This run uses the IHP SG13G2 PDK with a modified .lib file. The gates' delay, capacitance and power values were changed, so the results differ from those of the original IHP SG13G2. The other PDK files (.lef, .gds, wire RC) are unchanged.

[src/rtl/imem_loader_pkg.sv]
// Shared definitions for the boot-time instruction-memory loader:
// FSM states, error codes and frame layout.
package imem_loader_pkg;

    typedef enum logic [3:0] {
        ST_CNT_HI,
        ST_CNT_LO,
        ST_ADDR_HI,
        ST_ADDR_LO,
        ST_DATA_HI,
        ST_DATA_LO,
        ST_CSUM,
        ST_DONE,
        ST_ERR
    } state_t;

    localparam logic [1:0] ERR_NONE    = 2'b00;
    localparam logic [1:0] ERR_CSUM    = 2'b01;
    localparam logic [1:0] ERR_TIMEOUT = 2'b10;
    localparam logic [1:0] ERR_LEN     = 2'b11;

    // Byte offsets of the header fields; payload starts at FRAME_DATA_POS.
    localparam int FRAME_CNT_HI_POS  = 0;
    localparam int FRAME_CNT_LO_POS  = 1;
    localparam int FRAME_ADDR_HI_POS = 2;
    localparam int FRAME_ADDR_LO_POS = 3;
    localparam int FRAME_DATA_POS    = 4;

    function automatic logic is_receive(input state_t s);
        return (s != ST_DONE) && (s != ST_ERR);
    endfunction

endpackage

[src/rtl/imem_loader_if.sv]
// Byte-stream input and instruction-memory write port of the loader.
interface imem_loader_if;
    logic [7:0]  rx_data;
    logic        rx_valid;
    logic        rx_ready;
    logic        imem_we;
    logic [15:0] imem_addr;
    logic [15:0] imem_wdata;

    modport master (
        output rx_data, rx_valid,
        input  rx_ready, imem_we, imem_addr, imem_wdata
    );

    modport slave (
        input  rx_data, rx_valid,
        output rx_ready, imem_we, imem_addr, imem_wdata
    );
endinterface

[src/rtl/imem_loader_word_packer.sv]
// Pairs bytes into 16-bit words, owns the wrapping address counter and
// the registered write strobe toward instruction memory.
module loader_word_packer (
    input  logic        clk,
    input  logic        reset,
    input  logic        clear,
    input  logic        latch_hi,
    input  logic        load_addr,
    input  logic        push_word,
    input  logic [7:0]  byte_in,
    output logic [7:0]  hi_byte,
    output logic        imem_we,
    output logic [15:0] imem_addr,
    output logic [15:0] imem_wdata
);

    logic [7:0]  hi_reg;
    logic [15:0] addr_cnt_reg;
    logic [15:0] addr_reg;
    logic [15:0] wdata_reg;
    logic        we_reg;

    always_ff @(posedge clk or negedge reset) begin
        if (!reset) begin
            hi_reg       <= '0;
            addr_cnt_reg <= '0;
            addr_reg     <= '0;
            wdata_reg    <= '0;
            we_reg       <= 1'b0;
        end else begin
            we_reg <= push_word;
            if (clear) begin
                hi_reg       <= '0;
                addr_cnt_reg <= '0;
                addr_reg     <= '0;
                wdata_reg    <= '0;
            end else begin
                if (latch_hi)
                    hi_reg <= byte_in;
                if (load_addr)
                    addr_cnt_reg <= {hi_reg, byte_in};
                // Counter wraps naturally at 16 bits.
                if (push_word) begin
                    wdata_reg    <= {hi_reg, byte_in};
                    addr_reg     <= addr_cnt_reg;
                    addr_cnt_reg <= addr_cnt_reg + 16'd1;
                end
            end
        end
    end

    assign hi_byte    = hi_reg;
    assign imem_we    = we_reg;
    assign imem_addr  = addr_reg;
    assign imem_wdata = wdata_reg;

endmodule

[src/rtl/imem_loader.sv]
// Boot loader: parses count/address/payload/checksum frames, writes words
// to instruction memory and releases the CPU only after a verified image.
module imem_loader
    import imem_loader_pkg::*;
#(
    parameter int MAX_WORDS      = 1024,
    parameter int TIMEOUT_CYCLES = 65535
) (
    input  logic         clk,
    input  logic         reset,
    imem_loader_if.slave bus,
    input  logic         reload,
    output logic         cpu_run,
    output logic         done,
    output logic         err,
    output logic [1:0]   err_code
);

    localparam logic [16:0] MAX_W     = 17'(MAX_WORDS);
    localparam logic [15:0] TMO_LIMIT = 16'(TIMEOUT_CYCLES);

    state_t      state_reg, state_next;
    logic [7:0]  csum_reg, csum_next;
    logic [15:0] tmo_reg, tmo_next;
    logic [15:0] words_reg, words_next;
    logic [1:0]  err_code_reg, err_code_next;
    logic        rx_ready_reg;
    logic        done_reg;
    logic        err_reg;
    logic        run_reg;

    logic        accept;
    logic        latch_hi, load_addr, push_word, clear;
    logic [7:0]  hi_byte;
    logic [15:0] count;

    assign accept = bus.rx_valid && rx_ready_reg;
    assign count  = {hi_byte, bus.rx_data};

    always_comb begin
        state_next    = state_reg;
        csum_next     = csum_reg;
        tmo_next      = tmo_reg;
        words_next    = words_reg;
        err_code_next = err_code_reg;
        latch_hi      = 1'b0;
        load_addr     = 1'b0;
        push_word     = 1'b0;
        clear         = 1'b0;

        // Idle watchdog only runs once a frame has started.
        if (is_receive(state_reg) && state_reg != ST_CNT_HI) begin
            if (accept) begin
                tmo_next = '0;
            end else begin
                tmo_next = tmo_reg + 16'd1;
                if (tmo_next == TMO_LIMIT) begin
                    state_next    = ST_ERR;
                    err_code_next = ERR_TIMEOUT;
                end
            end
        end

        case (state_reg)
            ST_CNT_HI: if (accept) begin
                latch_hi   = 1'b1;
                csum_next  = csum_reg ^ bus.rx_data;
                state_next = ST_CNT_LO;
            end
            ST_CNT_LO: if (accept) begin
                csum_next  = csum_reg ^ bus.rx_data;
                words_next = count;
                if ({1'b0, count} > MAX_W) begin
                    state_next    = ST_ERR;
                    err_code_next = ERR_LEN;
                end else begin
                    state_next = ST_ADDR_HI;
                end
            end
            ST_ADDR_HI: if (accept) begin
                latch_hi   = 1'b1;
                csum_next  = csum_reg ^ bus.rx_data;
                state_next = ST_ADDR_LO;
            end
            ST_ADDR_LO: if (accept) begin
                load_addr  = 1'b1;
                csum_next  = csum_reg ^ bus.rx_data;
                state_next = (words_reg == 16'd0) ? ST_CSUM : ST_DATA_HI;
            end
            ST_DATA_HI: if (accept) begin
                latch_hi   = 1'b1;
                csum_next  = csum_reg ^ bus.rx_data;
                state_next = ST_DATA_LO;
            end
            ST_DATA_LO: if (accept) begin
                push_word  = 1'b1;
                csum_next  = csum_reg ^ bus.rx_data;
                words_next = words_reg - 16'd1;
                state_next = (words_reg == 16'd1) ? ST_CSUM : ST_DATA_HI;
            end
            ST_CSUM: if (accept) begin
                if (bus.rx_data == csum_reg) begin
                    state_next = ST_DONE;
                end else begin
                    state_next    = ST_ERR;
                    err_code_next = ERR_CSUM;
                end
            end
            ST_DONE, ST_ERR: if (reload) begin
                clear         = 1'b1;
                state_next    = ST_CNT_HI;
                csum_next     = '0;
                tmo_next      = '0;
                words_next    = '0;
                err_code_next = ERR_NONE;
            end
            default: state_next = ST_CNT_HI;
        endcase
    end

    always_ff @(posedge clk or negedge reset) begin
        if (!reset) begin
            state_reg    <= ST_CNT_HI;
            csum_reg     <= '0;
            tmo_reg      <= '0;
            words_reg    <= '0;
            err_code_reg <= ERR_NONE;
            rx_ready_reg <= 1'b0;
            done_reg     <= 1'b0;
            err_reg      <= 1'b0;
            run_reg      <= 1'b0;
        end else begin
            state_reg    <= state_next;
            csum_reg     <= csum_next;
            tmo_reg      <= tmo_next;
            words_reg    <= words_next;
            err_code_reg <= err_code_next;
            rx_ready_reg <= is_receive(state_next);
            done_reg     <= (state_next == ST_DONE);
            err_reg      <= (state_next == ST_ERR);
            run_reg      <= (state_next == ST_DONE);
        end
    end

    loader_word_packer u_packer (
        .clk        (clk),
        .reset      (reset),
        .clear      (clear),
        .latch_hi   (latch_hi),
        .load_addr  (load_addr),
        .push_word  (push_word),
        .byte_in    (bus.rx_data),
        .hi_byte    (hi_byte),
        .imem_we    (bus.imem_we),
        .imem_addr  (bus.imem_addr),
        .imem_wdata (bus.imem_wdata)
    );

    assign bus.rx_ready = rx_ready_reg;
    assign cpu_run      = run_reg;
    assign done         = done_reg;
    assign err          = err_reg;
    assign err_code     = err_code_reg;

endmodule

[src/flat_wrapper.sv]
// flat-port wrapper written by rule: the top's interface ports become plain ports
module imem_loader_flat import imem_loader_pkg::*;
#(
    parameter int MAX_WORDS      = 1024,
    parameter int TIMEOUT_CYCLES = 65535
)
  (clk, reset, reload, cpu_run, done, err, err_code, bus_rx_data, bus_rx_valid, bus_rx_ready, bus_imem_we, bus_imem_addr, bus_imem_wdata);
  imem_loader_if bus_i ();
  input  logic clk;
  input  logic reset;
  input  logic reload;
  output logic cpu_run;
  output logic done;
  output logic err;
  output logic [1:0] err_code;
  input wire logic [$bits(bus_i.rx_data)-1:0] bus_rx_data;
  input wire logic [$bits(bus_i.rx_valid)-1:0] bus_rx_valid;
  output wire logic [$bits(bus_i.rx_ready)-1:0] bus_rx_ready;
  output wire logic [$bits(bus_i.imem_we)-1:0] bus_imem_we;
  output wire logic [$bits(bus_i.imem_addr)-1:0] bus_imem_addr;
  output wire logic [$bits(bus_i.imem_wdata)-1:0] bus_imem_wdata;
  assign bus_i.rx_data = bus_rx_data;
  assign bus_i.rx_valid = bus_rx_valid;
  assign bus_rx_ready = bus_i.rx_ready;
  assign bus_imem_we = bus_i.imem_we;
  assign bus_imem_addr = bus_i.imem_addr;
  assign bus_imem_wdata = bus_i.imem_wdata;
  imem_loader #(.MAX_WORDS(MAX_WORDS), .TIMEOUT_CYCLES(TIMEOUT_CYCLES)) u_core (.clk(clk), .reset(reset), .bus(bus_i), .reload(reload), .cpu_run(cpu_run), .done(done), .err(err), .err_code(err_code));
endmodule
[config.mk]
export PLATFORM = ihp-sg13g2
export DESIGN_NAME = imem_loader_flat
export DESIGN_NICKNAME = d
export VERILOG_FILES = /design/src/rtl/imem_loader_pkg.sv /design/src/rtl/imem_loader_if.sv /design/src/rtl/imem_loader_word_packer.sv /design/src/rtl/imem_loader.sv /design/src/flat_wrapper.sv
export SDC_FILE = /design/constraint.sdc
export NUM_CORES = 1
export LEC_CHECK = 0
export ABC_CLOCK_PERIOD_IN_PS = 3700
export BUFFER_PORTS_ARGS = -buffer_cell sg13g2_buf_2
export CAP_MARGIN = 20
export CORE_MARGIN = 22
export CORE_UTILIZATION = 64
export CTS_CLUSTER_DIAMETER = 150
export CTS_CLUSTER_SIZE = 6
export DETAILED_ROUTE_END_ITERATION = 6
export GPL_TIMING_DRIVEN = 0
export LIB_FILES = /design/modified/sg13g2_stdcell_typ_1p20V_25C.lib
export MAX_ROUTING_LAYER = Metal4
export PLACE_DENSITY = 0.87
export SKIP_LAST_GASP = 1
export SLEW_MARGIN = 20
export SYNTH_ARGS = -nofsm -noshare
export SYNTH_HDL_FRONTEND = slang
export SYNTH_SLANG_ARGS = --single-unit
[constraint.sdc]
create_clock -name clk -period 3.7 [get_ports clk]
set_input_delay 0.37 -clock clk [delete_from_list [all_inputs] [get_ports clk]]
set_output_delay 0.37 -clock clk [all_outputs]
set_load 0.02 [all_outputs]
[ihp-sg13g2_excerpts/config.mk]
# Some lines of ihp-sg13g2/config.mk
# A value set with ?= is a default, which the design's own settings replace.
export DONT_USE_CELLS += \
sg13g2_lgcp_1 \
sg13g2_sighold \
sg13g2_slgcp_1 \
sg13g2_dfrbp_2
export MIN_ROUTING_LAYER    ?= Metal2
export MAX_ROUTING_LAYER    ?= Metal5
[ihp-sg13g2_excerpts/tech.lef]
# Some lines of ihp-sg13g2/lef/sg13g2_tech.lef
LAYER Metal2
  TYPE ROUTING ;
  DIRECTION VERTICAL ;
  PITCH 0.48 ;
  WIDTH 0.20 ;
END Metal2
LAYER Metal3
  TYPE ROUTING ;
  DIRECTION HORIZONTAL ;
  PITCH 0.42 ;
  WIDTH 0.20 ;
END Metal3
LAYER Metal4
  TYPE ROUTING ;
  DIRECTION VERTICAL ;
  PITCH 0.48 ;
  WIDTH 0.20 ;
END Metal4
LAYER Metal5
  TYPE ROUTING ;
  DIRECTION HORIZONTAL ;
  PITCH 0.42 ;
  WIDTH 0.20 ;
END Metal5
# Some lines of ihp-sg13g2/lef/sg13g2_stdcell.lef
SITE CoreSite
  CLASS CORE ;
  SIZE 0.48 BY 3.78 ;
END CoreSite
[ihp-sg13g2_excerpts/setRC.tcl]
# Some lines of ihp-sg13g2/setRC.tcl
# Resistance in kohm and capacitance in pF, per um of wire. Final timing uses extracted values instead.
set_layer_rc -layer Metal2 -resistance 2.53519E-03 -capacitance 1.69121E-04
set_layer_rc -layer Metal3 -resistance 1.54329E-03 -capacitance 1.82832E-04
set_layer_rc -layer Metal4 -resistance 6.31424E-04 -capacitance 1.66454E-04
set_layer_rc -layer Metal5 -resistance 6.84051E-04 -capacitance 8.57431E-05
set_wire_rc -signal -resistance 2.07259E-03 -capacitance 1.73072E-04
set_wire_rc -clock -resistance 2.48603E-03 -capacitance 1.44812E-04
[ihp-sg13g2_excerpts/modified/cells.lib]
/* Modified .lib (not the original IHP SG13G2 values) */
/* An excerpt, not the whole library; the values are the modified ones that the flow read. It holds,
   for a selection of cell families, the type with the most instances after synthesis of the first
   run. Some cells of the worst setup path after layout of the first run are included. Delay tables
   are given for some arcs of that path, cut to the rows and columns near its slews and loads.
   Further tables are examples, with their first few index points only. Other cells, attributes and
   tables are omitted. */
/* /design/modified/sg13g2_stdcell_typ_1p20V_25C.lib (modified) */
library (sg13g2_stdcell_typ_1p20V_25C) {
  delay_model : table_lookup;
  capacitive_load_unit (1,pf);
  leakage_power_unit : "1pW";
  time_unit : "1ns";
  voltage_unit : "1V";
  nom_voltage : 1.2;
  power_lut_template (POWER_7x7ds1) {
    variable_1 : input_transition_time;
    variable_2 : total_output_net_capacitance;
  }
  lu_table_template (TIMING_DELAY_7x7ds1) {
    variable_1 : input_net_transition;
    variable_2 : total_output_net_capacitance;
  }
  power_lut_template (passive_POWER_7x1ds1) {
    variable_1 : input_transition_time;
  }
  cell (sg13g2_a21oi_1) {
    area : 9.072;
    cell_leakage_power : 115.622;
    pin (Y) {
      direction : "output";
      function : "!((A1*A2)+B1)";
      timing () {
        related_pin : "A1";
        timing_sense : negative_unate;
        timing_type : combinational;
        cell_rise (TIMING_DELAY_7x7ds1) {
          index_1 ("0.0186, 0.0966, 0.174");
          index_2 ("0.001, 0.0234");
          values ( \
            "0.0516012, 0.196573", \
            "0.0799126, 0.232278", \
            "0.0954103, 0.262297" \
          );
        }
      }
    }
    pin (A1) {
      direction : "input";
      capacitance : 0.00213988;
      rise_capacitance : 0.00212;
      fall_capacitance : 0.00215976;
    }
    pin (A2) {
      direction : "input";
      capacitance : 0.00216514;
      rise_capacitance : 0.00219803;
      fall_capacitance : 0.00213224;
    }
    pin (B1) {
      direction : "input";
      capacitance : 0.00204359;
      rise_capacitance : 0.00209365;
      fall_capacitance : 0.00199353;
    }
  }
  cell (sg13g2_and2_1) {
    area : 9.072;
    cell_leakage_power : 224.304;
    pin (X) {
      direction : "output";
      function : "(A*B)";
    }
    pin (A) {
      direction : "input";
      capacitance : 0.00185607;
      rise_capacitance : 0.00185739;
      fall_capacitance : 0.00185474;
    }
    pin (B) {
      direction : "input";
      capacitance : 0.00185137;
      rise_capacitance : 0.00189033;
      fall_capacitance : 0.0018124;
    }
  }
  cell (sg13g2_and2_2) {
    area : 10.8864;
    pin (X) {
      direction : "output";
      function : "(A*B)";
      timing () {
        related_pin : "A";
        timing_sense : positive_unate;
        timing_type : combinational;
        cell_rise (TIMING_DELAY_7x7ds1) {
          index_1 ("0.174, 0.3294");
          index_2 ("0.001, 0.0468");
          values ( \
            "0.19503, 0.303803", \
            "0.246306, 0.360261" \
          );
        }
      }
    }
    pin (A) {
      direction : "input";
      capacitance : 0.00185321;
      rise_capacitance : 0.00185613;
      fall_capacitance : 0.00185028;
    }
    pin (B) {
      direction : "input";
      capacitance : 0.00186385;
      rise_capacitance : 0.00190633;
      fall_capacitance : 0.00182137;
    }
  }
  cell (sg13g2_buf_2) {
    area : 9.072;
    cell_leakage_power : 354.013;
    pin (X) {
      direction : "output";
      function : "A";
    }
    pin (A) {
      direction : "input";
      capacitance : 0.00259307;
      rise_capacitance : 0.00263637;
      fall_capacitance : 0.00254976;
    }
  }
  cell (sg13g2_buf_8) {
    area : 23.5872;
    pin (X) {
      direction : "output";
      function : "A";
      timing () {
        related_pin : "A";
        timing_sense : positive_unate;
        timing_type : combinational;
        cell_rise (TIMING_DELAY_7x7ds1) {
          index_1 ("0.0186, 0.0966, 0.174");
          index_2 ("0.001, 0.1872");
          values ( \
            "0.0670445, 0.154453", \
            "0.112414, 0.201234", \
            "0.141931, 0.233107" \
          );
        }
      }
    }
    pin (A) {
      direction : "input";
      capacitance : 0.00848012;
      rise_capacitance : 0.00862176;
      fall_capacitance : 0.00833849;
    }
  }
  cell (sg13g2_dfrbpq_1) {
    area : 48.9888;
    cell_leakage_power : 990.401;
    pin (Q) {
      direction : "output";
      function : "IQ";
      timing () {
        related_pin : "CLK";
        timing_sense : non_unate;
        timing_type : rising_edge;
        cell_rise (TIMING_DELAY_7x7ds1) {
          index_1 ("0.0186, 0.0966");
          index_2 ("0.001, 0.0234, 0.039");
          values ( \
            "0.146933, 0.208263, 0.24898", \
            "0.18225, 0.24412, 0.284946" \
          );
        }
      }
    }
    pin (CLK) {
      direction : "input";
      capacitance : 0.00282507;
      rise_capacitance : 0.00302874;
      fall_capacitance : 0.00258746;
      internal_power () {
        rise_power (passive_POWER_7x1ds1) {
          index_1 ("0.0186, 0.0966, 0.174");
          values ( \
            "0.00905838, 0.00874161, 0.00876326" \
          );
        }
      }
    }
    pin (D) {
      direction : "input";
      capacitance : 0.00144801;
      rise_capacitance : 0.00143772;
      fall_capacitance : 0.00145831;
    }
    pin (RESET_B) {
      direction : "input";
      capacitance : 0.00518839;
      rise_capacitance : 0.00519852;
      fall_capacitance : 0.00517995;
    }
    ff (IQ,IQN) {
      clear : "RESET_B'";
      clocked_on : "CLK";
      next_state : "D";
    }
  }
  cell (sg13g2_inv_1) {
    area : 5.4432;
    cell_leakage_power : 71.8236;
    pin (Y) {
      direction : "output";
      function : "!(A)";
      timing () {
        related_pin : "A";
        timing_sense : negative_unate;
        timing_type : combinational;
        cell_rise (TIMING_DELAY_7x7ds1) {
          index_1 ("0.0186, 0.0966, 0.174");
          index_2 ("0.001, 0.0234");
          values ( \
            "0.0234438, 0.0967825", \
            "0.0454101, 0.145212", \
            "0.0563836, 0.183574" \
          );
        }
      }
    }
    pin (A) {
      direction : "input";
      capacitance : 0.0026954;
      rise_capacitance : 0.00274405;
      fall_capacitance : 0.00264677;
    }
  }
  cell (sg13g2_nand2_1) {
    area : 7.2576;
    cell_leakage_power : 151.929;
    pin (Y) {
      direction : "output";
      function : "!(A*B)";
      internal_power () {
        related_pin : "B";
        rise_power (POWER_7x7ds1) {
          index_1 ("0.0186, 0.0966");
          index_2 ("0.001, 0.0234, 0.039");
          values ( \
            "0.00149616, 0.00160932, 0.00159039", \
            "0.00137915, 0.00150491, 0.00150889" \
          );
        }
      }
    }
    pin (A) {
      direction : "input";
      capacitance : 0.00259734;
      rise_capacitance : 0.00263488;
      fall_capacitance : 0.0025598;
    }
    pin (B) {
      direction : "input";
      capacitance : 0.00268031;
      rise_capacitance : 0.00278643;
      fall_capacitance : 0.00257418;
    }
  }
  cell (sg13g2_nand3_1) {
    area : 9.072;
    pin (Y) {
      direction : "output";
      function : "!(A*B*C)";
      timing () {
        related_pin : "C";
        timing_sense : negative_unate;
        timing_type : combinational;
        cell_fall (TIMING_DELAY_7x7ds1) {
          index_1 ("0.0186, 0.0966");
          index_2 ("0.001, 0.0234, 0.039");
          values ( \
            "0.0685813, 0.231016, 0.342532", \
            "0.0994715, 0.268516, 0.380629" \
          );
        }
      }
    }
    pin (A) {
      direction : "input";
      capacitance : 0.00259179;
      rise_capacitance : 0.00262417;
      fall_capacitance : 0.00255942;
    }
    pin (B) {
      direction : "input";
      capacitance : 0.00270854;
      rise_capacitance : 0.00280342;
      fall_capacitance : 0.00261366;
    }
    pin (C) {
      direction : "input";
      capacitance : 0.00268125;
      rise_capacitance : 0.00279023;
      fall_capacitance : 0.00257228;
    }
  }
  cell (sg13g2_nor2_1) {
    area : 7.2576;
    cell_leakage_power : 166.676;
    pin (Y) {
      direction : "output";
      function : "!(A+B)";
    }
    pin (A) {
      direction : "input";
      capacitance : 0.00276702;
      rise_capacitance : 0.00274108;
      fall_capacitance : 0.00279295;
    }
    pin (B) {
      direction : "input";
      capacitance : 0.00265634;
      rise_capacitance : 0.00272342;
      fall_capacitance : 0.00258926;
    }
  }
  cell (sg13g2_nor2_2) {
    area : 10.8864;
    pin (Y) {
      direction : "output";
      function : "!(A+B)";
      timing () {
        related_pin : "A";
        timing_sense : negative_unate;
        timing_type : combinational;
        cell_fall (TIMING_DELAY_7x7ds1) {
          index_1 ("0.174, 0.3294");
          index_2 ("0.001, 0.0234");
          values ( \
            "0.0580418, 0.110205", \
            "0.0755731, 0.147695" \
          );
        }
      }
    }
    pin (A) {
      direction : "input";
      capacitance : 0.00528102;
      rise_capacitance : 0.00523942;
      fall_capacitance : 0.00532263;
    }
    pin (B) {
      direction : "input";
      capacitance : 0.00509993;
      rise_capacitance : 0.00523352;
      fall_capacitance : 0.00496633;
    }
  }
  cell (sg13g2_o21ai_1) {
    area : 9.072;
    cell_leakage_power : 170.964;
    pin (Y) {
      direction : "output";
      function : "!((A1+A2)*B1)";
      timing () {
        related_pin : "A1";
        timing_sense : negative_unate;
        timing_type : combinational;
        cell_rise (TIMING_DELAY_7x7ds1) {
          index_1 ("0.0186, 0.0966, 0.174");
          index_2 ("0.001, 0.0234, 0.039");
          values ( \
            "0.0655047, 0.219154, 0.324364", \
            "0.0934413, 0.250911, 0.356399", \
            "0.111606, 0.27809, 0.383963" \
          );
        }
      }
      internal_power () {
        related_pin : "B1";
        rise_power (POWER_7x7ds1) {
          index_1 ("0.0186, 0.0966");
          index_2 ("0.001, 0.0234");
          values ( \
            "0.00126008, 0.0016422", \
            "0.00114597, 0.00146658" \
          );
        }
      }
    }
    pin (A1) {
      direction : "input";
      capacitance : 0.00242752;
      rise_capacitance : 0.00249421;
      fall_capacitance : 0.00236082;
    }
    pin (A2) {
      direction : "input";
      capacitance : 0.00240523;
      rise_capacitance : 0.00253983;
      fall_capacitance : 0.00227064;
    }
    pin (B1) {
      direction : "input";
      capacitance : 0.00231093;
      rise_capacitance : 0.00237573;
      fall_capacitance : 0.00224614;
    }
  }
  cell (sg13g2_or2_1) {
    area : 9.072;
    cell_leakage_power : 156.257;
    pin (X) {
      direction : "output";
      function : "(A+B)";
      timing () {
        related_pin : "A";
        timing_sense : positive_unate;
        timing_type : combinational;
        cell_rise (TIMING_DELAY_7x7ds1) {
          index_1 ("0.0186, 0.0966");
          index_2 ("0.001, 0.0234");
          values ( \
            "0.059185, 0.128458", \
            "0.0982069, 0.168029" \
          );
        }
      }
    }
    pin (A) {
      direction : "input";
      capacitance : 0.00182687;
      rise_capacitance : 0.00181988;
      fall_capacitance : 0.00183386;
    }
    pin (B) {
      direction : "input";
      capacitance : 0.00169987;
      rise_capacitance : 0.00173823;
      fall_capacitance : 0.0016615;
    }
  }
  cell (sg13g2_xnor2_1) {
    area : 14.5152;
    cell_leakage_power : 196.715;
    pin (Y) {
      direction : "output";
      function : "!(A^B)";
      timing () {
        related_pin : "A";
        timing_sense : non_unate;
        timing_type : combinational;
        cell_rise (TIMING_DELAY_7x7ds1) {
          index_1 ("0.0186, 0.0966");
          index_2 ("0.001, 0.0234");
          values ( \
            "0.0652753, 0.223698", \
            "0.0983254, 0.2623" \
          );
        }
      }
    }
    pin (A) {
      direction : "input";
      capacitance : 0.00416012;
      rise_capacitance : 0.00418469;
      fall_capacitance : 0.00413556;
    }
    pin (B) {
      direction : "input";
      capacitance : 0.00376535;
      rise_capacitance : 0.00378111;
      fall_capacitance : 0.00374959;
    }
  }
}
The following results are with the modified .lib, not the original.
# == The excerpt's cells in the synthesized netlist of the first run ==
# synth_cells_by_type
cell_type,n,total_area_um2
dfrbpq_1,105,5143.8
nand2_1,103,747.5
o21ai_1,83,753.0
a21oi_1,70,635.0
nor2_1,66,479.0
buf_2,24,217.7
inv_1,20,108.9
nand3_1,15,136.1
xnor2_1,12,174.2
and2_1,12,108.9
buf_8,8,188.7
or2_1,7,63.5
and2_2,2,21.8
nor2_2,2,21.8
types not in the excerpt (21),143,1653.9
total,672,10453.7

# == Worst setup path after layout of the first run, arc by arc ==
# With extracted wires. A load is pins plus wire; the timer also models wire resistance, so a delay can differ from the table's value at that load.
# layout_launch
path_type,reg-to-reg
launch_clk_at_ns,0.4114
# layout_arcs
cell_type,pins,edge_in_out,input_wire_delay_ns,input_transition_ns,fanout,load_pF,cell_delay_ns,t_out_ns
dfrbpq_1,CLK -> Q,rise -> rise,0.0000,0.0469,1,0.0176,0.2054,0.6168
buf_16,A -> X,rise -> rise,0.0001,0.0747,3,0.0162,0.1033,0.7202
buf_1,A -> X,rise -> rise,0.0002,0.0249,8,0.0360,0.1836,0.9041
and2_2,A -> X,rise -> rise,0.0002,0.1824,1,0.0093,0.2177,1.1219
buf_8,A -> X,rise -> rise,0.0000,0.0580,6,0.0275,0.1024,1.2243
and3_1,B -> X,rise -> rise,0.0002,0.0338,1,0.0121,0.1925,1.4170
buf_8,A -> X,rise -> rise,0.0001,0.0898,3,0.0170,0.1160,1.5332
buf_1,A -> X,rise -> rise,0.0001,0.0302,8,0.0437,0.2120,1.7452
nor2_2,A -> Y,rise -> fall,0.0004,0.2193,2,0.0068,0.0781,1.8238
and2_2,B -> X,fall -> fall,0.0000,0.0510,1,0.0102,0.1404,1.9642
buf_8,A -> X,fall -> fall,0.0001,0.0423,3,0.0138,0.0946,2.0589
buf_1,A -> X,fall -> fall,0.0001,0.0258,8,0.0350,0.1640,2.2229
o21ai_1,A1 -> Y,fall -> rise,0.0005,0.1362,1,0.0036,0.1217,2.3452
nand3_1,C -> Y,rise -> fall,0.0000,0.0797,1,0.0033,0.1097,2.4548
# layout_capture
arrival_ns,2.4549
required_ns,3.9952
setup_slack_ns,1.5404

The following results are with the modified .lib, not the original.
==> impl_metrics.yaml, run 1 <==
status:
  status: "complete, but fails checks"
  violations: "fanout limit"
sta:
  timing.final.ws_setup_ns: 1.54
  timing.fmax_mhz: 463
  finalSetupTns_ns: 0
  fin_crit_ns: 2.16
  hold_viol: 0
  fin_skew_ns: 0.00634
  drv_fanout: 1
  slew_violations: 0
  fin_crit_sh: 0.584
  setup_violations: 0
  tightest_slew_ns: 0.313
  rsz0062_at_grt: "no"
  slew_headroom: 0.875
grt:
  grt_pass1_vias: 5289
  grt_max_degree: 17
  grt_use_total: 0.146
  overflow: 0
  grt_pass1_wl_um: 35200
  antenna_found_initial: 0
worst_setup_path:
  crit_buf_inv: 7
  crit_path_max_fanout: 8
  crit_chain: "buf_16 -> buf_1 -> and2_2 -> buf_8 -> and3_1 -> buf_8 -> buf_1 -> nor2_2 -> and2_2 -> buf_8 -> buf_1 -> o21ai_1 -> nand3_1"
  worstPathRequired_ns: 4.00
  cp-end-kind: "register"
  arrival_ns: 2.45
  cp-start-kind: "register"
  cp_slowest_stage_delay_ns: 0.22
  crit_family: "buffers and inverters"
  slowest_stage: "and2_2"
  critPathKind: "register to register"
clocking:
  clockRootBuffer: "buf_4"
  numCtsBuffers: 17
  cts_buffer_depth: 2
  cts_resized: 0
  clk_latency_ns: 0.42
  cts_tree: "done"
  cts_setup_buffers: 0
  ctsHoldBuffers: 0
  cts.sinks: 105
  clkTransAtPathRegs_ns: 0.05
  htreeDepth: 4
floorplanning:
  initial_core_util: 0.656
  die_y_um: 172
  ios: 51
  num_rows: 33
  n_tap_cell: 0
  die-area_um2: 29500
  core-area_um2: 15900
  die_x_um: 172
yosys:
  ys_warn_count: 1
  synth_nets: 684
  synth-seq-cells: 105
  synth_cells: 672
  ys_seq_area_frac: 0.492
  syn_avg_cell_area_um2: 15.6
  syn_area_um2: 10500
  ys_types: 35
  yosys_most_used_dff: "dfrbpq_1"
place:
  port_buffers: 42
  gp_congestion: 0.586
  dp_hpwl_um: 17000
  dp_slack_ns: 1.60
power:
  leakagePower_uw: 0.520
  power_frac_seq: 0.555
  max-vdd-ir-drop_mv: 3.80
  switching_share: 0.328
  clkPwrFrac: 0.152
  p_per_area_nw_per_um2: 298
  p_comb_frac: 0.293
  internal_power_uw: 2330
  p_sw_uw: 1140
  p_total_uw: 3470
detailed_routing:
  wire_per_inst_um: 28.5
  drt-initial-drc-count: 491
  wl_um: 22500
  drt_pass1_iterations: 4
  via_per_inst: 6.98
  routed-via-count: 5511
  drtAntennaViolNets: 0
  drc_errors: 0
layout:
  layout_commonest_cell: "dfrbpq_1"
  diodes: 0
  final_nets: 797
  syn_to_final_growth_pct: 11.4
  fillCellCount: 710
  final_cell_mix: "105 x dfrbpq_1, 103 x nand2_1, 83 x o21ai_1"
  drive_gt1_frac: 0.148
job:
  max_cap_viol_count: 0
min_path:
  hp-class: "input pin to register"
-- cell usage after synthesis, types with 10 or more instances --
master / count / area, um^2
a21oi_1: 70 / 635
dfrbpq_1: 105 / 5140
buf_1: 12 / 87.1
buf_4: 10 / 145
and2_1: 12 / 109
nand3_1: 15 / 136
o21ai_1: 83 / 753
xnor2_1: 12 / 174
nor3_1: 18 / 163
nand2_1: 103 / 748
nor2_1: 66 / 479
nand4_1: 14 / 152
inv_1: 20 / 109
a22oi_1: 22 / 239
buf_2: 24 / 218
nand2b_1: 12 / 109
-- power by group through the flow --
stage / logic (uW) / clock network [uW] / registers, uW
floorplan: 585 / 0 / 1930
global placement: 904 / 0 / 1920
detailed placement: 985 / 0 / 1940
global route: 1120 / 567 / 1950
CTS: 1000 / 530 / 1920
finish: 1020 / 529 / 1930
-- worst min-delay path, cell delays in order --
cell and delay, ns:
buf_2 0.09, nor2_1 0.08, nor4_1 0.05
-- path summary, 6_finish.rpt --
kind | start | endpoint | slack [ns] | depth (start not counted)
min in group asynchronous | reset | u_core.words_reg[8]$_DFFE_PN0P_ | 0.33 | 2
max in group asynchronous | reset | u_core.tmo_reg[13]$_DFF_PN0_ | 2.33 | 5
max reg2reg | u_core.state_reg[1]$_DFF_PN0_ | u_core.u_packer.addr_cnt_reg[13]$_DFFE_PN0P_ | 1.54 | 13
min | reload | u_core.bus.rx_ready$_DFF_PN0_ | 0.20 | 3
max | u_core.state_reg[1]$_DFF_PN0_ | u_core.u_packer.addr_cnt_reg[13]$_DFFE_PN0P_ | 1.54 | 13
min reg2reg | u_core.csum_reg[1]$_DFFE_PN0P_ | u_core.csum_reg[1]$_DFFE_PN0P_ | 0.29 | 2
-- per-layer routing --
layer   up-vias  wire length (um)  global-route usage  part of all wire
Metal1     2608                 -                   -                 -
Metal2     2583             11600               0.289              0.52
Metal3      320              9180               0.141              0.41
Metal4        0              1690             0.00741             0.075
Metal5        -                 0                   -                 0
-- cell families after synthesis --
| family | Yosys count | synth area share |
|---|---|---|
| AND/OR/NAND/NOR | 287 | 0.236 |
| AO/OA/AOI/OAI | 184 | 0.167 |
| flip-flops | 105 | 0.492 |
| buffers and inverters | 76 | 0.0769 |
| XOR/XNOR | 20 | 0.0278 |
-- cell type report --
cell class                      count  area, um^2  share of cell area
Buffer                             55         684              0.0588
Clock buffer                       17         392              0.0337
Clock inverter                      7        38.1             0.00327
Inverter                           21         120              0.0103
Multi-Input combinational cell    491        4510               0.387
Sequential cell                   105        5140               0.442
Timing Repair Buffer               94         758              0.0651
-- per-stage QoR --
| stage | hold slack, ns | std cells | area, um^2 | util |
|---|---|---|---|---|
| 2_1_floorplan | 0.248 | 672 | 10500 | - |
| 3_3_place_gp | 0.269 | 714 | 10800 | 0.680 |
| 3_5_place_dp | 0.278 | 766 | 11200 | 0.704 |
| 4_1_cts | 0.181 | 790 | 11600 | 0.731 |
| 5_1_grt | 0.189 | 790 | 11600 | 0.731 |
| 6_report | 0.202 | 790 | 11600 | 0.731 |
Power figures use the tool's default switching activity.
==> inputs of run 2 (changes only) <==
--- a/config.mk
+++ b/config.mk
@@ -5,18 +5,18 @@
 export SDC_FILE = /design/constraint.sdc
 export NUM_CORES = 1
 export LEC_CHECK = 0
-export ABC_CLOCK_PERIOD_IN_PS = 3700
+export ABC_CLOCK_PERIOD_IN_PS = 2200
 export BUFFER_PORTS_ARGS = -buffer_cell sg13g2_buf_2
 export CAP_MARGIN = 20
 export CORE_MARGIN = 22
-export CORE_UTILIZATION = 64
+export CORE_UTILIZATION = 60
 export CTS_CLUSTER_DIAMETER = 150
 export CTS_CLUSTER_SIZE = 6
 export DETAILED_ROUTE_END_ITERATION = 6
 export GPL_TIMING_DRIVEN = 0
 export LIB_FILES = /design/modified/sg13g2_stdcell_typ_1p20V_25C.lib
 export MAX_ROUTING_LAYER = Metal4
-export PLACE_DENSITY = 0.87
+export PLACE_DENSITY = 0.82
 export SKIP_LAST_GASP = 1
 export SLEW_MARGIN = 20
 export SYNTH_ARGS = -nofsm -noshare
==> constraint.sdc (replaced) <==
create_clock -name clk -period 2.2 [get_ports clk]
set_input_delay 0.22 -clock clk [delete_from_list [all_inputs] [get_ports clk]]
set_output_delay 0.22 -clock clk [all_outputs]
set_load 0.02 [all_outputs]
The following results are with the modified .lib, not the original.
==> run 2 against run 1 <==
Against the previous run: the run still ends with fanout limit unresolved; cell count did not move; clock skew barely moved; fmax rose by 5.2%; sequential share of layout area barely moved; core utilization fell by 4.2 points; clock power rose by 69%; non-clock buffer count did not move; critical path depth did not move; total power rose by 68%; critical path type unchanged; design area barely moved.
==> impl_metrics.yaml, run 2 (synthesized netlist as in run 1, its figures left out) <==
place:
  dp_hpwl_um: 16900
  port_buffers: 42
  gp_congestion: 0.660
floorplanning:
  ios: 51
  n_tap_cell: 0
  core-area_um2: 16900
  die_x_um: 176
  initial_core_util: 0.619
  num_rows: 34
  die_y_um: 176
  die-area_um2: 31000
worst_setup_path:
  worstPathRequired_ns: 2.49
  crit_path_max_fanout: 8
  arrival_ns: 2.35
  cp-start-kind: "register"
  r2r_start: "u_core.state_reg[2]$_DFF_PN0_"
  rr_worst_depth: 13
  r2r_end: "u_core.u_packer.imem_addr[9]$_DFFE_PN0P_"
  cp-end-kind: "register"
  critPathKind: "register to register"
  r2r_slack_ns: 0.15
sta:
  slew_violations: 0
  setup_violations: 0
  tightest_slew_ns: 0.310
  drv_fanout: 1
  finalSetupTns_ns: 0
  rsz0062_at_grt: "no"
  timing.fmax_mhz: 487
  slew_headroom: 0.876
  fin_crit_ns: 2.05
  fin_skew_ns: 0.00653
  hold_viol: 0
  fin_crit_sh: 0.933
status:
  violations: "fanout limit"
  status: "complete, but fails checks"
detailed_routing:
  wl_um: 22300
  via_per_inst: 6.89
  drt-initial-drc-count: 389
  routed-via-count: 5441
  drtAntennaViolNets: 0
  wire_per_inst_um: 28.2
  drc_errors: 0
  drt_pass1_iterations: 5
clocking:
  clk_latency_ns: 0.41
  cts_resized: 1
  clockRootBuffer: "buf_4"
  clkTransAtPathRegs_ns: 0.05
  ctsHoldBuffers: 0
  cts.sinks: 105
  cts_buffer_depth: 2
  cts_setup_buffers: 0
  cts_tree: "done"
  numCtsBuffers: 17
  htreeDepth: 4
layout:
  syn_to_final_growth_pct: 11.4
  diodes: 0
  final_nets: 797
  seq_area_um2: 5140
  multi_input_area_um2: 4510
  layout_commonest_cell: "dfrbpq_1"
  fillCellCount: 811
  post-route-util: 0.689
  final_cell_mix: "105 x dfrbpq_1, 103 x nand2_1, 83 x o21ai_1"
  drive_gt1_frac: 0.153
grt:
  overflow: 0
  grt_use_total: 0.136
  antenna_found_initial: 0
  grt_pass1_wl_um: 35200
  grt_pass1_vias: 5255
  grt_max_degree: 17
min_path:
  hp-class: "input pin to register"
  hold_end: "u_core.bus.rx_ready$_DFF_PN0_"
  holdPathStages: 3
  min_from: "reload"
power:
  p_per_area_nw_per_um2: 500
  max-vdd-ir-drop_mv: 10.8
  leakagePower_uw: 0.592
job:
  max_cap_viol_count: 0
==> run 2: changes by cell type in the layout (fill, tap and decap cells not counted) <==
| cell | delta |
|---|---|
| buf_1 | -4 |
| buf_2 | +4 |
==> run 2: worst max path at each step <==
stage / start / to / slack [ns]
final: u_core.state_reg[2]$_DFF_PN0_ / u_core.u_packer.imem_addr[9]$_DFFE_PN0P_ / 0.15
after global routing: u_core.state_reg[2]$_DFF_PN0_ / u_core.u_packer.imem_addr[12]$_DFFE_PN0P_ / 0.002
after CTS: u_core.state_reg[1]$_DFF_PN0_ / u_core.u_packer.addr_cnt_reg[8]$_DFFE_PN0P_ / 0.04
after detailed placement: u_core.state_reg[1]$_DFF_PN0_ / u_core.u_packer.addr_cnt_reg[12]$_DFFE_PN0P_ / 0.04
after global placement: reset / u_core.csum_reg[3]$_DFFE_PN0P_ / 0.23
after floorplan: u_core.state_reg[1]$_DFF_PN0_ / u_core.u_packer.addr_cnt_reg[13]$_DFFE_PN0P_ / 0.86
==> run 2: layout make-up <==
| type | count | area share |
|---|---|---|
| clock inverters | 7 | 0.00327 |
| flip-flops and latches | 105 | 0.442 |
| plain buffers | 55 | 0.0587 |
| multi-input cells | 491 | 0.387 |
| repair buffers | 94 | 0.0657 |
| inverters | 21 | 0.0103 |
| clock buffers | 17 | 0.0336 |
==> run 2: critical path, cell delays in order (launching register included) <==
cell and delay, ns:
dfrbpq_1 0.19, buf_8 0.09, buf_1 0.20, nor2b_1 0.19, buf_8 0.14, nand2_2 0.05
buf_4 0.12, inv_4 0.05, buf_8 0.09, buf_1 0.21, buf_4 0.20, buf_1 0.20
nand2_1 0.12, a21oi_1 0.09
==> run 2: through the flow <==
step                cell area, um^2  total power (uW)  hold WS (ns)  worst slack, ns  instances
global route                  11700              6140        0.0681          0.00186        790
CTS                           11600              5800        0.0496           0.0401        790
finish                        11700              5820        0.0766            0.148        790
detailed placement            11200              4900         0.269           0.0445        766
floorplan                     10500              4230         0.248            0.864        672
global placement              10800              4750         0.265            0.226        714
==> run 2: where the power goes <==
group          internal (uW)  total, uW  switching, uW
Sequential              2870       3210            342
Clock                    416        896            479
Combinational            638       1710           1070
==> run 2: per-layer routing <==
| layer | track usage | wire, um | vias up |
|---|---|---|---|
| Metal1 | - | - | 2609 |
| Metal2 | 0.247 | 10800 | 2527 |
| Metal3 | 0.152 | 9880 | 305 |
| Metal4 | 0.00530 | 1590 | 0 |
| Metal5 | - | 0 | - |
==> inputs of run 3 (changes only) <==
--- a/config.mk
+++ b/config.mk
@@ -17,6 +17,7 @@
 export LIB_FILES = /design/modified/sg13g2_stdcell_typ_1p20V_25C.lib
 export MAX_ROUTING_LAYER = Metal4
 export PLACE_DENSITY = 0.82
+export SETUP_SLACK_MARGIN = 0.15
 export SKIP_LAST_GASP = 1
 export SLEW_MARGIN = 20
 export SYNTH_ARGS = -nofsm -noshare
The following results are with the modified .lib, not the original.
==> run 3 against run 2 <==
Against the previous run: the run still ends with fanout limit unresolved; hold slack got worse by 0.0036 ns; first-iteration DRC count decreased by 2.1%; clock-buffer cell count unchanged; highest routed layer unchanged; worst setup slack improved by 0.13 ns; via count increased by 0.26%; flip-flop and latch count unchanged; critical path depth unchanged; total power increased by 0.28%; sequential share of layout area decreased by 0.11 points; sequential power about the same; wire length increased by 0.17%.
==> impl_metrics.yaml, run 3 (synthesized netlist as in run 1, its figures left out) <==
sta:
  finalSetupTns_ns: 0
  tightest_slew_ns: 0.308
  drv_fanout: 1
  slew_violations: 0
  rsz0062_at_grt: "no"
  fin_skew_ns: 0.00548
  fin_crit_ns: 1.92
  hold_viol: 0
  fin_crit_sh: 0.875
  timing.final.ws_setup_ns: 0.276
  timing.fmax_mhz: 520
  setup_violations: 0
  slew_headroom: 0.877
grt:
  grt_pass1_wl_um: 35200
  overflow: 0
  antenna_found_initial: 0
  grt_max_degree: 17
  grt_pass1_vias: 5253
  grt_use_total: 0.136
floorplanning:
  core-area_um2: 16900
  num_rows: 34
  initial_core_util: 0.619
  die_x_um: 176
  die_y_um: 176
  die-area_um2: 31000
  n_tap_cell: 0
  ios: 51
layout:
  post-route-util: 0.691
  final_cells: 790
  layout_commonest_cell: "dfrbpq_1"
  drive_gt1_frac: 0.163
  diodes: 0
  postLayoutCellArea_um2: 11700
  final_cell_mix: "105 x dfrbpq_1, 103 x nand2_1, 83 x o21ai_1"
  final_nets: 797
  syn_to_final_growth_pct: 11.7
clocking:
  clockRootBuffer: "buf_4"
  clkTransAtPathRegs_ns: 0.05
  cts_setup_buffers: 0
  clk_latency_ns: 0.41
  htreeDepth: 4
  cts.sinks: 105
  cts_buffer_depth: 2
  numCtsBuffers: 17
  cts_tree: "done"
detailed_routing:
  drc_errors: 0
  drt_pass1_iterations: 5
  wire_per_inst_um: 28.2
  drt-initial-drc-count: 381
  wl_um: 22300
  via_per_inst: 6.91
  drtAntennaViolNets: 0
  routed-via-count: 5455
worst_setup_path:
  critPathKind: "register to register"
  crit_buf_inv: 8
  critical_path.startpoint: "u_core.state_reg[1]$_DFF_PN0_"
  cp-end-kind: "register"
  worstSetupEndpoint: "u_core.words_reg[4]$_DFFE_PN0P_"
  cpMostUsedCell: "buf_2"
  crit_path_max_fanout: 8
  path_depth: 13
  cp-start-kind: "register"
  cp_slowest_stage_delay_ns: 0.20
  crit_family: "buffers and inverters"
  rr_worst_depth: 13
  worstPathRequired_ns: 2.50
  slowest_stage: "dfrbpq_1"
  crit_chain: "buf_16 -> buf_2 -> and2_2 -> buf_8 -> nand2_2 -> a21oi_1 -> buf_2 -> nor2_1 -> buf_4 -> buf_1 -> buf_4 -> buf_2 -> o21ai_1"
  r2r_end: "u_core.words_reg[4]$_DFFE_PN0P_"
  arrival_ns: 2.22
  r2r_slack_ns: 0.28
  r2r_start: "u_core.state_reg[1]$_DFF_PN0_"
status:
  violations: "fanout limit"
  status: "complete, but fails checks"
place:
  gp_congestion: 0.660
  dp_hpwl_um: 16900
  port_buffers: 42
  placed_cells: 766
  placed_cell_area_um2: 11200
  dp_slack_ns: 0.0445
job:
  max_cap_viol_count: 0
power:
  max-vdd-ir-drop_mv: 10.9
  leakagePower_uw: 0.591
  p_per_area_nw_per_um2: 500
min_path:
  hp-class: "input pin to register"
[run 3: cell count changes in the layout (fill, tap and decap cells not counted)]
| cell | previous run | this run |
|---|---|---|
| buf_2 | 70 | 75 |
| buf_4 | 11 | 13 |
| nand2b_1 | 12 | 11 |
| buf_1 | 60 | 53 |
| nand2b_2 | 0 | 1 |
[run 3: how the worst min path moves through the flow]
stage	startpoint	end	slack, ns	depth (start not counted)
2_1_floorplan	u_core.words_reg[10]$_DFFE_PN0P_	u_core.words_reg[10]$_DFFE_PN0P_	0.25	2
5_1_grt	reload	u_core.bus.rx_ready$_DFF_PN0_	0.07	3
4_1_cts	reload	u_core.bus.rx_ready$_DFF_PN0_	0.05	3
3_3_place_gp	u_core.words_reg[10]$_DFFE_PN0P_	u_core.words_reg[10]$_DFFE_PN0P_	0.27	2
6_report	reload	u_core.bus.rx_ready$_DFF_PN0_	0.07	3
3_5_place_dp	u_core.words_reg[10]$_DFFE_PN0P_	u_core.words_reg[10]$_DFFE_PN0P_	0.27	2
[run 3: layout make-up]
| cell class | instances | area, um^2 |
|---|---|---|
| clock buffer | 17 | 392 |
| timing repair buffer | 94 | 789 |
| multi-input combinational | 491 | 4510 |
| clock inverter | 7 | 38.1 |
| buffer | 55 | 684 |
| fill | 811 | 5220 |
| sequential | 105 | 5140 |
| inverter | 21 | 120 |
[run 3: what timing repair did]
action / CTS / global route
cloned: 0 / 0
pin swaps: 0 / 3
gates resized for setup: 3 / 11
hold buffers: 0 / 0
endpoints found under the setup margin: 16 / 46
[run 3: power breakdown]
part           switching (uW)  internal, uW
clock                     480           417
sequential                344          2870
combinational            1080           649
[run 3: stage by stage]
stage	hold WS [ns]	total power, uW
2_1_floorplan	0.248	4230
3_3_place_gp	0.265	4750
3_5_place_dp	0.269	4900
4_1_cts	0.0496	5800
5_1_grt	0.0681	6150
6_report	0.0730	5840
[run 3: per-layer routing]
metal / wire length, um / up-vias / track usage
Metal4: 1730 / 0 / 0.00530
Metal2: 10700 / 2524 / 0.247
Metal1: - / 2614 / -
Metal3: 9910 / 317 / 0.152
Metal5: 0 / - / -
[run 3: tightest hold or removal path, cell delays in order]
cell and delay (ns):
buf_2 0.09, nor2_1 0.08, nor4_1 0.06
